[config.mk]
export PLATFORM = ihp-sg13g2
export DESIGN_NAME = rns_to_bin_seq_flat
export DESIGN_NICKNAME = d
export VERILOG_FILES = /design/src/rtl/rns_pkg.sv /design/src/rtl/rns_to_bin_seq_if.sv /design/src/rtl/modmul_shift_add.sv /design/src/rtl/rns_to_bin_seq.sv /design/src/flat_wrapper.sv
export SDC_FILE = /design/constraint.sdc
export NUM_CORES = 2
export LEC_CHECK = 0
export BUFFER_PORTS_ARGS = -buffer_cell sg13g2_buf_2
export CAP_MARGIN = 20
export CORE_AREA = 30 30 394 397
export DETAILED_ROUTE_END_ITERATION = 6
export DIE_AREA = 0 0 424 427
export GPL_ROUTABILITY_DRIVEN = 0
export PLACE_DENSITY = 0.78
export SLEW_MARGIN = 20
export SYNTH_ARGS = -nofsm -noshare
export SYNTH_HDL_FRONTEND = slang
export SYNTH_SLANG_ARGS = --single-unit
[constraint.sdc]
create_clock -name clk -period 5.8 [get_ports clk]
set_clock_uncertainty 0.15 [all_clocks]
set_input_delay 0.58 -clock clk [delete_from_list [all_inputs] [get_ports clk]]
set_output_delay 0.58 -clock clk [all_outputs]
set_load 0.005 [all_outputs]
[src/rtl/rns_pkg.sv]
// Shared RNS constants for the residue-to-binary converter: default moduli,
// precomputed pairwise inverses and the converter state encoding.
package rns_pkg;

    localparam int RNS_N  = 3;
    localparam int RNS_DW = 18;

    // Ascending moduli, so every earlier mixed-radix digit is below every later modulus.
    localparam logic [RNS_N*RNS_DW-1:0] RNS_MODULI = {18'd262143, 18'd262141, 18'd262139};

    // Field (j*N+i) holds inv(m_j mod m_i) mod m_i; only i>j entries are meaningful.
    localparam logic [RNS_N*RNS_N*RNS_DW-1:0] RNS_MINV = {
        18'd0, 18'd0, 18'd0,
        18'd131071, 18'd0, 18'd0,
        18'd196607, 18'd131070, 18'd0
    };

    typedef enum logic [2:0] {
        ST_IDLE,
        ST_SUB,
        ST_MUL,
        ST_RECON,
        ST_DONE
    } state_e;

endpackage

[src/rtl/rns_to_bin_seq_if.sv]
// Valid/ready bus carrying residue words in and binary results out.
interface rns_to_bin_seq_if
    import rns_pkg::*;
#(
    parameter int N         = RNS_N,
    parameter int DW        = RNS_DW,
    parameter int OUT_WIDTH = N * DW
) ();

    logic                 in_valid;
    logic                 in_ready;
    logic [N*DW-1:0]      res_in;
    logic                 out_valid;
    logic                 out_ready;
    logic [OUT_WIDTH-1:0] bin_out;

    modport master (
        output in_valid, res_in, out_ready,
        input  in_ready, out_valid, bin_out
    );

    modport slave (
        input  in_valid, res_in, out_ready,
        output in_ready, out_valid, bin_out
    );

endinterface

[src/rtl/modmul_shift_add.sv]
// Sequential (a*b) mod m, one bit of b per cycle MSB-first; the first step
// happens on the start edge so the result is ready exactly DW cycles later.
module modmul_shift_add #(
    parameter int DW = 18
) (
    input  logic          clk,
    input  logic          reset,
    input  logic          start,
    input  logic [DW-1:0] a,
    input  logic [DW-1:0] b,
    input  logic [DW-1:0] m,
    output logic [DW-1:0] res,
    output logic          done
);

    localparam int CW = (DW > 1) ? $clog2(DW) : 1;

    logic [DW:0]   acc, acc_in, dbl, dbl_r, add, add_r, nxt;
    logic [DW-1:0] a_reg, m_reg, b_sh, a_use, m_use;
    logic          bit_use, busy;
    logic [CW-1:0] cnt;

    always_comb begin
        acc_in  = start ? '0 : acc;
        a_use   = start ? a : a_reg;
        m_use   = start ? m : m_reg;
        bit_use = start ? b[DW-1] : b_sh[DW-1];
        // Both partial results stay below 2m, so one conditional subtract suffices.
        dbl     = acc_in + acc_in;
        dbl_r   = (dbl >= {1'b0, m_use}) ? dbl - {1'b0, m_use} : dbl;
        add     = dbl_r + {1'b0, a_use};
        add_r   = (add >= {1'b0, m_use}) ? add - {1'b0, m_use} : add;
        nxt     = bit_use ? add_r : dbl_r;
    end

    always_ff @(posedge clk) begin
        if (reset) begin
            acc   <= '0;
            a_reg <= '0;
            m_reg <= '0;
            b_sh  <= '0;
            busy  <= 1'b0;
            cnt   <= '0;
        end else if (start) begin
            acc   <= nxt;
            a_reg <= a;
            m_reg <= m;
            b_sh  <= b << 1;
            busy  <= 1'b1;
            cnt   <= CW'(DW - 1);
        end else if (busy) begin
            if (cnt == '0) begin
                busy <= 1'b0;
            end else begin
                acc  <= nxt;
                b_sh <= b_sh << 1;
                cnt  <= cnt - 1'b1;
            end
        end
    end

    assign res  = acc[DW-1:0];
    assign done = busy && (cnt == '0);

endmodule

[src/rtl/rns_to_bin_seq.sv]
// RNS to binary converter: mixed-radix digits by iterative subtract/multiply,
// then Horner reconstruction. One word in flight, valid/ready both sides.
module rns_to_bin_seq
    import rns_pkg::*;
#(
    parameter int                   N         = RNS_N,
    parameter int                   DW        = RNS_DW,
    parameter int                   OUT_WIDTH = N * DW,
    parameter logic [N*DW-1:0]      MODULI    = RNS_MODULI,
    parameter logic [N*N*DW-1:0]    MINV      = RNS_MINV
) (
    input logic             clk,
    input logic             reset,
    rns_to_bin_seq_if.slave bus
);

    localparam int IW = (N > 1) ? $clog2(N) : 1;

    state_e               state, state_nxt;
    logic [DW-1:0]        r [N];
    logic [IW-1:0]        i, j, k;
    logic [OUT_WIDTH-1:0] x;
    logic [DW-1:0]        m_i, m_k, minv_ji, d, mm_res;
    logic [DW:0]          diff;
    logic                 mm_start, mm_done, accept, last_pair;

    assign m_i     = MODULI[int'(i)*DW +: DW];
    assign m_k     = MODULI[int'(k)*DW +: DW];
    assign minv_ji = MINV[(int'(j)*N + int'(i))*DW +: DW];

    // r[j] < m_j < m_i, so a single add of m_i brings a negative difference into range.
    assign diff = {1'b0, r[i]} - {1'b0, r[j]};
    assign d    = diff[DW] ? DW'(diff + {1'b0, m_i}) : diff[DW-1:0];

    assign accept    = bus.in_valid && (state == ST_IDLE);
    assign last_pair = (i == IW'(N - 1)) && (j == IW'(N - 2));
    assign mm_start  = (state == ST_SUB);

    assign bus.in_ready  = (state == ST_IDLE);
    assign bus.out_valid = (state == ST_DONE);
    assign bus.bin_out   = x;

    modmul_shift_add #(.DW(DW)) u_mm (
        .clk   (clk),
        .reset (reset),
        .start (mm_start),
        .a     (d),
        .b     (minv_ji),
        .m     (m_i),
        .res   (mm_res),
        .done  (mm_done)
    );

    always_ff @(posedge clk) begin
        if (reset) state <= ST_IDLE;
        else       state <= state_nxt;
    end

    always_comb begin
        state_nxt = state;
        case (state)
            ST_IDLE:  if (accept) state_nxt = ST_SUB;
            ST_SUB:   state_nxt = ST_MUL;
            ST_MUL:   if (mm_done) state_nxt = last_pair ? ST_RECON : ST_SUB;
            ST_RECON: if (k == '0) state_nxt = ST_DONE;
            ST_DONE:  if (bus.out_ready) state_nxt = ST_IDLE;
            default:  state_nxt = ST_IDLE;
        endcase
    end

    always_ff @(posedge clk) begin
        if (reset) begin
            for (int n = 0; n < N; n++) r[n] <= '0;
            i <= '0;
            j <= '0;
            k <= '0;
            x <= '0;
        end else begin
            case (state)
                ST_IDLE: if (accept) begin
                    for (int n = 0; n < N; n++) r[n] <= bus.res_in[n*DW +: DW];
                    j <= '0;
                    i <= IW'(1);
                end
                ST_MUL: if (mm_done) begin
                    r[i] <= mm_res;
                    if (last_pair) begin
                        k <= IW'(N - 1);
                    end else if (i == IW'(N - 1)) begin
                        j <= j + 1'b1;
                        i <= j + IW'(2);
                    end else begin
                        i <= i + 1'b1;
                    end
                end
                // First RECON cycle loads the top digit, then one MAC per lower digit.
                ST_RECON: begin
                    if (k == IW'(N - 1)) x <= OUT_WIDTH'(r[N-1]);
                    else                 x <= x * OUT_WIDTH'(m_k) + OUT_WIDTH'(r[k]);
                    if (k != '0) k <= k - 1'b1;
                end
                default: ;
            endcase
        end
    end

endmodule

[src/flat_wrapper.sv]
// flat-port wrapper written by rule: the top's interface ports become plain ports
module rns_to_bin_seq_flat import rns_pkg::*;
#(
    parameter int                   N         = RNS_N,
    parameter int                   DW        = RNS_DW,
    parameter int                   OUT_WIDTH = N * DW,
    parameter logic [N*DW-1:0]      MODULI    = RNS_MODULI,
    parameter logic [N*N*DW-1:0]    MINV      = RNS_MINV
)
  (clk, reset, bus_in_valid, bus_res_in, bus_out_ready, bus_in_ready, bus_out_valid, bus_bin_out);
  rns_to_bin_seq_if #(.N(N), .DW(DW), .OUT_WIDTH(OUT_WIDTH)) bus_i ();
  input logic clk;
  input logic reset;
  input wire logic [$bits(bus_i.in_valid)-1:0] bus_in_valid;
  input wire logic [$bits(bus_i.res_in)-1:0] bus_res_in;
  input wire logic [$bits(bus_i.out_ready)-1:0] bus_out_ready;
  output wire logic [$bits(bus_i.in_ready)-1:0] bus_in_ready;
  output wire logic [$bits(bus_i.out_valid)-1:0] bus_out_valid;
  output wire logic [$bits(bus_i.bin_out)-1:0] bus_bin_out;
  assign bus_i.in_valid = bus_in_valid;
  assign bus_i.res_in = bus_res_in;
  assign bus_i.out_ready = bus_out_ready;
  assign bus_in_ready = bus_i.in_ready;
  assign bus_out_valid = bus_i.out_valid;
  assign bus_bin_out = bus_i.bin_out;
  rns_to_bin_seq #(.N(N), .DW(DW), .OUT_WIDTH(OUT_WIDTH), .MODULI(MODULI), .MINV(MINV)) u_core (.clk(clk), .reset(reset), .bus(bus_i));
endmodule
# Word-level counts from Yosys, hierarchy flattened

Memory sizes are Yosys's and may differ from the RTL's. A register that Yosys moved wholly into a read port is not among the register bits.
Index checks and enable logic that the tools add are counted.

Register bits: 141
Bits in writable memories: 54
Bits of input ports: 58
Output and inout port bits: 56
Word-level logic and storage cells: 137
Memories kept: 1

Memories:

| memory   | depth | width | rd ports | clocked after memory_dff | write ports | line                 | text |
|---|---|---|---|---|---|---|---|
| u_core.r | 3     | 18    | 4        | 3                        | 3           | rns_to_bin_seq.sv:20 | `logic [DW-1:0] r [N];` |

Add/subtract/negate cells: 13
Multiply operators: 5
$lt $le $gt $ge: 2
Equality and inequality tests: 16
Shift-type cells: 3
Muxes and demuxes: 63
Bitwise operators: 4
Reductions and logical operators: 18

Operators by type and width:

| operator                     | count |
|---|---|
| $mux W18                     | 10 |
| $shiftx A162 B32 Y18 const A | 1 |
| $mux W19                     | 7 |
| $shiftx A54 B32 Y18 const A  | 2 |
| $add A54 B18 Y54             | 1 |
| $mul A54 B18 Y54             | 1 |
| $mux W54                     | 1 |
| $ge A19 B18 Y1               | 2 |
| $mux W2                      | 19 |
| $sub A19 B18 Y19             | 2 |
| $add A32 B3 Y32              | 1 |
| $mul A32 B5 Y31 const B      | 1 |
| $add A19 B18 Y19             | 1 |
| $add A19 B19 Y19             | 1 |
| $sub A18 B18 Y19             | 1 |
| $add A18 B18 Y18             | 1 |
| $reduce_or A18 Y1            | 1 |
| $mux W1                      | 15 |
| $mux W5                      | 3 |
| $pmux W3 S5                  | 1 |
| $mul A2 B4 Y6 const B        | 2 |
| $mux W3                      | 4 |
| $ne A2 B1 Y1 const B         | 6 |
| $pmux W2 S2                  | 3 |
| 22 further kinds             | 37 |

# Logic depth before layout (Yosys ltp)

Depth in word-level cells: 12
Gate-level depth with buffers: 51

# Modules after synthesis

A second synthesis with hierarchy kept.

Cells, all modules: 7064
Area total of the unflattened synthesis: 81201.5 um2

Modules (own cells, without submodules):

| module           | instances | cells each | area an instance (um2) | sequential area each (um2) |
|---|---|---|---|---|
| rns_to_bin_seq   | 1         | 5857       | 66407.9                | 6907.4 |
| modmul_shift_add | 1         | 1207       | 14793.5                | 3772.1 |

# Worst setup path after synthesis

OpenSTA, ideal clock, no wires.

Kind: register to register
From: reg u_core.x[10], in the netlist u_core.bus.bin_out[10]
To: reg u_core.x[53], in the netlist u_core.bus.bin_out[53]
Library setup time: 0.124 ns
Arrival time: 5.020 ns
Required time: 5.526 ns
Setup slack: 0.506 ns
Stages on the path, launching flop included: 46
Path through: dfrbpq_1 -> buf_2 -> buf_4 -> xnor2_1 -> mux2_1 -> buf_1 -> and2_1 -> buf_1 -> or4_1 -> nand4_1 -> xor2_1 -> xor2_1 -> xnor2_1 -> xor2_1 -> xor2_1 -> mux2_1 -> a22oi_1 -> o21ai_1 -> [... 10 more ...] -> buf_1 -> nand4_1 -> nand3_1 -> a21o_1 -> a21o_1 -> nand3_1 -> nand2_1 -> a21oi_1 -> nor2_1 -> nor3_1 -> nor3_1 -> nor2_1 -> nor2b_1 -> o21ai_1 -> a21oi_1 -> xnor2_1 -> a22oi_1 -> nor2_1

Longest elaborated chain between the ends: 3

RTL lines:

| what                   | line                 | text |
|---|---|---|
| start, declared        | rns_to_bin_seq.sv:22 | `logic [OUT_WIDTH-1:0] x;` |
| start signal, assigned | rns_to_bin_seq.sv:98 | `if (k == IW'(N - 1)) x <= OUT_WIDTH'(r[N-1]);` |
| start signal, assigned | rns_to_bin_seq.sv:99 | `else x <= x * OUT_WIDTH'(m_k) + OUT_WIDTH'(r[k]);` |
| $mul A54 B18 Y54       | rns_to_bin_seq.sv:99 |  |
| $add A54 B18 Y54       | rns_to_bin_seq.sv:99 |  |
| $mux W54               | rns_to_bin_seq.sv:98 |  |

Every way passes these cells.
A chain may end at the register's enable or synchronous reset.

# Final worst setup path

From: reg u_core.k[0]
To: reg u_core.x[34], in the netlist u_core.bus.bin_out[34]

Longest elaborated chain between the ends: 5
Elaborated cells on any way between the ends: 6
Those cells by class: 1 x add/sub; 2 x mul; 1 x eq/ne; 1 x shift; 1 x mux

RTL lines:

| what                   | line                  | text |
|---|---|---|
| start, declared        | rns_to_bin_seq.sv:21  | `logic [IW-1:0] i, j, k;` |
| start signal, assigned | rns_to_bin_seq.sv:88  | `k <= IW'(N - 1);` |
| start signal, assigned | rns_to_bin_seq.sv:100 | `if (k != '0) k <= k - 1'b1;` |
| $mul A2 B4 Y6          | rns_to_bin_seq.sv:28  | `assign m_k = MODULI[int'(k)*DW +: DW];` |
| $shiftx A54 B32 Y18    | rns_to_bin_seq.sv:28  |  |
| $mul A54 B18 Y54       | rns_to_bin_seq.sv:99  |  |
| $add A54 B18 Y54       | rns_to_bin_seq.sv:99  |  |
| $mux W54 (*)           | rns_to_bin_seq.sv:98  |  |

Every way passes the cells marked *; elsewhere a longest branch is shown, timed or not.

==> load_flow_metrics.sql <==
INSERT INTO impl_metrics (metric_group, metric, value, unit) VALUES
('critical_path', 'crit_path_max_fanout', '7', ''),
('clocking', 'clock_transition_time_at_the_flip_flop_clock_pins_of_the_worst_setup_and_hold_paths', '30', 'ps'),
('synthesis', 'synth_sequential_area_ratio', '13.55', '%'),
('outcome', 'failed_checks', 'negative setup slack', ''),
('clocking', 'cts_root_buf', 'sg13g2_buf_16', ''),
('sta', 'slew_headroom', '81.41', '%'),
('global_routing', 'first_global_vias', '45830', ''),
('clocking', 'clk_path_buf_depth', '3', ''),
('drt', 'wire_per_inst', '26.62', 'µm'),
('critical_path', 'crit_path_top_delay_cell', 'sg13g2_xor2_1', ''),
('critical_path', 'cp.depth', '55', ''),
('clocking', 'cts.hold.buffers_added', '0', ''),
('drt', 'wirelength_metal2', '97040', 'µm'),
('outcome', 'outcome', 'finished, violations left', ''),
('sta', 'setup_viol_count_final', '9', ''),
('synthesis', 'yosys-top-cells-count', 'sg13g2_xnor2_1 (757), sg13g2_nand2_1 (733), sg13g2_nor2_1 (688)', ''),
('floorplan', 'std_cell_rows', '97', ''),
('floorplan', 'initial_core_util', '59.15', '%'),
('finish', 'finalNetCount', '7925', ''),
('floorplan', 'die_width', '424', 'µm'),
('floorplan', 'floorplan.die.height', '427', 'µm'),
('flow_run', 'drv_cap', '0', ''),
('critical_path', 'r2r-end', 'u_core.bus.bin_out[34]', ''),
('clocking', 'tritoncts', 'built', ''),
('sta', 'final_worst_path_cycle_share', '109.2', '%'),
('finish', 'drive_gt1_share', '7.576', '%'),
('critical_path', 'endpoint', 'u_core.bus.bin_out[34]', ''),
('synthesis', 'netlist.area_leader.share', '13.94', '%'),
('critical_path', 'critical_path_arrival', '6330', 'ps'),
('critical_path', 'critical_path.n_buffers_inverters', '30', ''),
('floorplan', 'die-area', '0.1810', 'mm²'),
('critical_path', 'crit_required', '5800', 'ps'),
('drt', 'vias', '52040', ''),
('synthesis', 'synth.most_common_cell', 'sg13g2_xnor2_1', ''),
('finish', 'final_util', '65.93', '%'),
('sta', 'hold_ws', '178.0', 'ps'),
('drt', 'detail_route.first_pass.iterations', '5', ''),
('pwr', 'power_leakage', '3266', 'nW'),
('drt', 'initialDrtViolationCount', '4615', ''),
('min_path', 'hold_class', 'flip-flop to flip-flop', ''),
('sta', 'drv_fanout', '0', ''),
('pwr', 'power_density', '125.6', 'mW/mm²'),
('global_routing', 'antenna_violations_before_repair', '0', ''),
('critical_path', 'timing.critical_path.to_type', 'flip-flop', ''),
('sta', 'setup_ws', '-531.6', 'ps'),
('sta', 'max_freq', '0.1579', 'GHz'),
('critical_path', 'critical_path.reg2reg.startpoint', 'u_core.k[0]', ''),
('sta', 'worstMarginPinSlew', '466.1', 'ps'),
('sta', 'final_hold_fails', '0', ''),
('critical_path', 'cp_slowest_stage_delay', '240', 'ps'),
('critical_path', 'worst-r2r-setup-slack', '-530', 'ps'),
('clocking', 'clk-insertion-delay-late', '280', 'ps'),
('drt', 'dr_wl_metal4', '27280', 'µm'),
('drt', 'detail_route.wirelength', '209400', 'µm'),
('finish', 'regMostFlops', 'u_core.r', ''),
('finish', 'number_of_flip_flops_in_the_largest_register', '72', ''),
('clocking', 'numCtsBuffers', '33', ''),
('critical_path', 'worstSetupStartpoint', 'u_core.k[0]', ''),
('global_routing', 'grt_use_total', '13.99', '%'),
('global_routing', 'maximum_number_of_pins_on_one_net_before_global_route_repair', '9', ''),
('synthesis', 'postSynth.topFlopCell', 'sg13g2_dfrbpq_1', ''),
('global_routing', 'global_route_wire_length_before_repair', '307900', 'µm'),
('drt', 'final_antenna_net_count', '0', ''),
('placement', 'numPortBuffers', '113', ''),
('synthesis', 'yosysTopAreaCell', 'sg13g2_xnor2_1', ''),
('critical_path', 'cp_top_family', 'buffers and inverters', ''),
('floorplan', 'core_area', '0.1332', 'mm²'),
('sta', 'final_report_max_slew_violation_count', '0', ''),
('synthesis', 'synth.cell_area', '0.07881', 'mm²'),
('synthesis', 'postSynthRegisterBits', '218', ''),
('finish', 'insertedDiodeCount', '0', '');
cell usage in the layout, fill, tap and decap left out, types with 51 or more instances in the layout:
cell	netlist	final
sg13g2_xor2_1	288	288
sg13g2_mux4_1	51	51
sg13g2_nor2_1	688	674
sg13g2_inv_1	237	235
sg13g2_nand2_1	733	718
sg13g2_a22oi_1	137	137
sg13g2_buf_1	596	1196
sg13g2_nor3_1	170	160
sg13g2_tiehi	1	218
sg13g2_xnor2_1	757	757
sg13g2_buf_2	148	299
sg13g2_a221oi_1	189	189
sg13g2_nor2b_1	114	108
sg13g2_dfrbpq_1	218	196
sg13g2_and2_1	160	156
sg13g2_or3_1	59	58
sg13g2_nand3_1	174	174
sg13g2_nand2b_1	158	155
sg13g2_mux2_1	77	74
sg13g2_a21oi_1	539	502
sg13g2_or2_1	114	113
sg13g2_nand4_1	55	55
sg13g2_o21ai_1	678	678
sg13g2_a21o_1	202	190
sg13g2_nor4_1	69	59
worst min-delay path: stages (launching register included):
cell and delay [ps]:
sg13g2_dfrbpq_1 180, sg13g2_xnor2_1 80, sg13g2_nor3_1 30
logic make-up after synthesis:
family          synth area share, %
other cells                0.009210
mux                           4.239
simple gates                  28.85
compound gates                22.84
buf+inv                       11.27
xor+xnor                      19.25
flops                         13.55
final cells by class:
class | instances | area, µm²
tie | 218 | 1582
clock buffer | 34 | 1542
multi-input combinational | 5584 | 59810
timing repair buffer | 1575 | 12890
inverter | 237 | 1295
clock inverter | 1 | 5.443
sequential | 218 | 10720
fill | 7204 | 45390
worst min-delay path by stage:
stage | from | endpoint | slack (ps) | cells past startpoint
global placement | u_core.u_mm.a_reg[12] | u_core.u_mm.a_reg[12] | 150 | 2
finish | u_core.u_mm.cnt[2] | u_core.u_mm.cnt[2] | 180 | 2
floorplan | u_core.u_mm.a_reg[12] | u_core.u_mm.a_reg[12] | 130 | 2
CTS | u_core.bus.bin_out[33] | u_core.bus.bin_out[33] | 170 | 2
detailed placement | u_core.bus.bin_out[33] | u_core.bus.bin_out[33] | 160 | 2
global route | u_core.u_mm.b_sh[14] | u_core.u_mm.b_sh[14] | 200 | 2
stage by stage:
| step | setup TNS, ps | total power, mW | instances | instance area (µm²) | worst slack, ps |
|---|---|---|---|---|---|
| after global placement | -499.6 | 8.837 | 7541 | 82990 | -173.7 |
| final | -2259 | 11.04 | 7867 | 87840 | -531.6 |
| after detailed placement | -1392 | 9.057 | 7541 | 82990 | -258.8 |
| after global routing | -11080 | 11.72 | 7867 | 87840 | -889.3 |
| after CTS | -5.733 | 10.51 | 7659 | 85350 | -5.733 |
| after floorplan | 0 | 7.596 | 7105 | 80390 | 506.0 |
where the power goes:
group | total [mW] | switching, mW | internal [mW]
Clock | 1.36 | 0.500 | 0.854
Combinational | 6.97 | 3.88 | 3.10
Sequential | 2.71 | 0.241 | 2.47
Total | 11.0 | 4.62 | 6.42
layer usage:
| layer | vias to the layer above | share of wire, % | GRT usage, % |
|---|---|---|---|
| Metal4 | 70 | 13 | 1.685 |
| Metal5 | - | 0.21 | 0.009416 |
| Metal1 | 25130 | - | - |
| Metal3 | 3489 | 40 | 20.82 |
| Metal2 | 23340 | 46 | 34.88 |
timing repair:
action | 4_1_cts | 5_1_grt
pin swaps | 57 | 207
gates cloned | 0 | 0
resized for setup | 51 | 219
setup endpoints to repair | 22 | 30
endpoints found under the hold margin | 0 | 0
setup buffers | 83 | 246
Note: power is estimated with default switching activity, not from simulation.
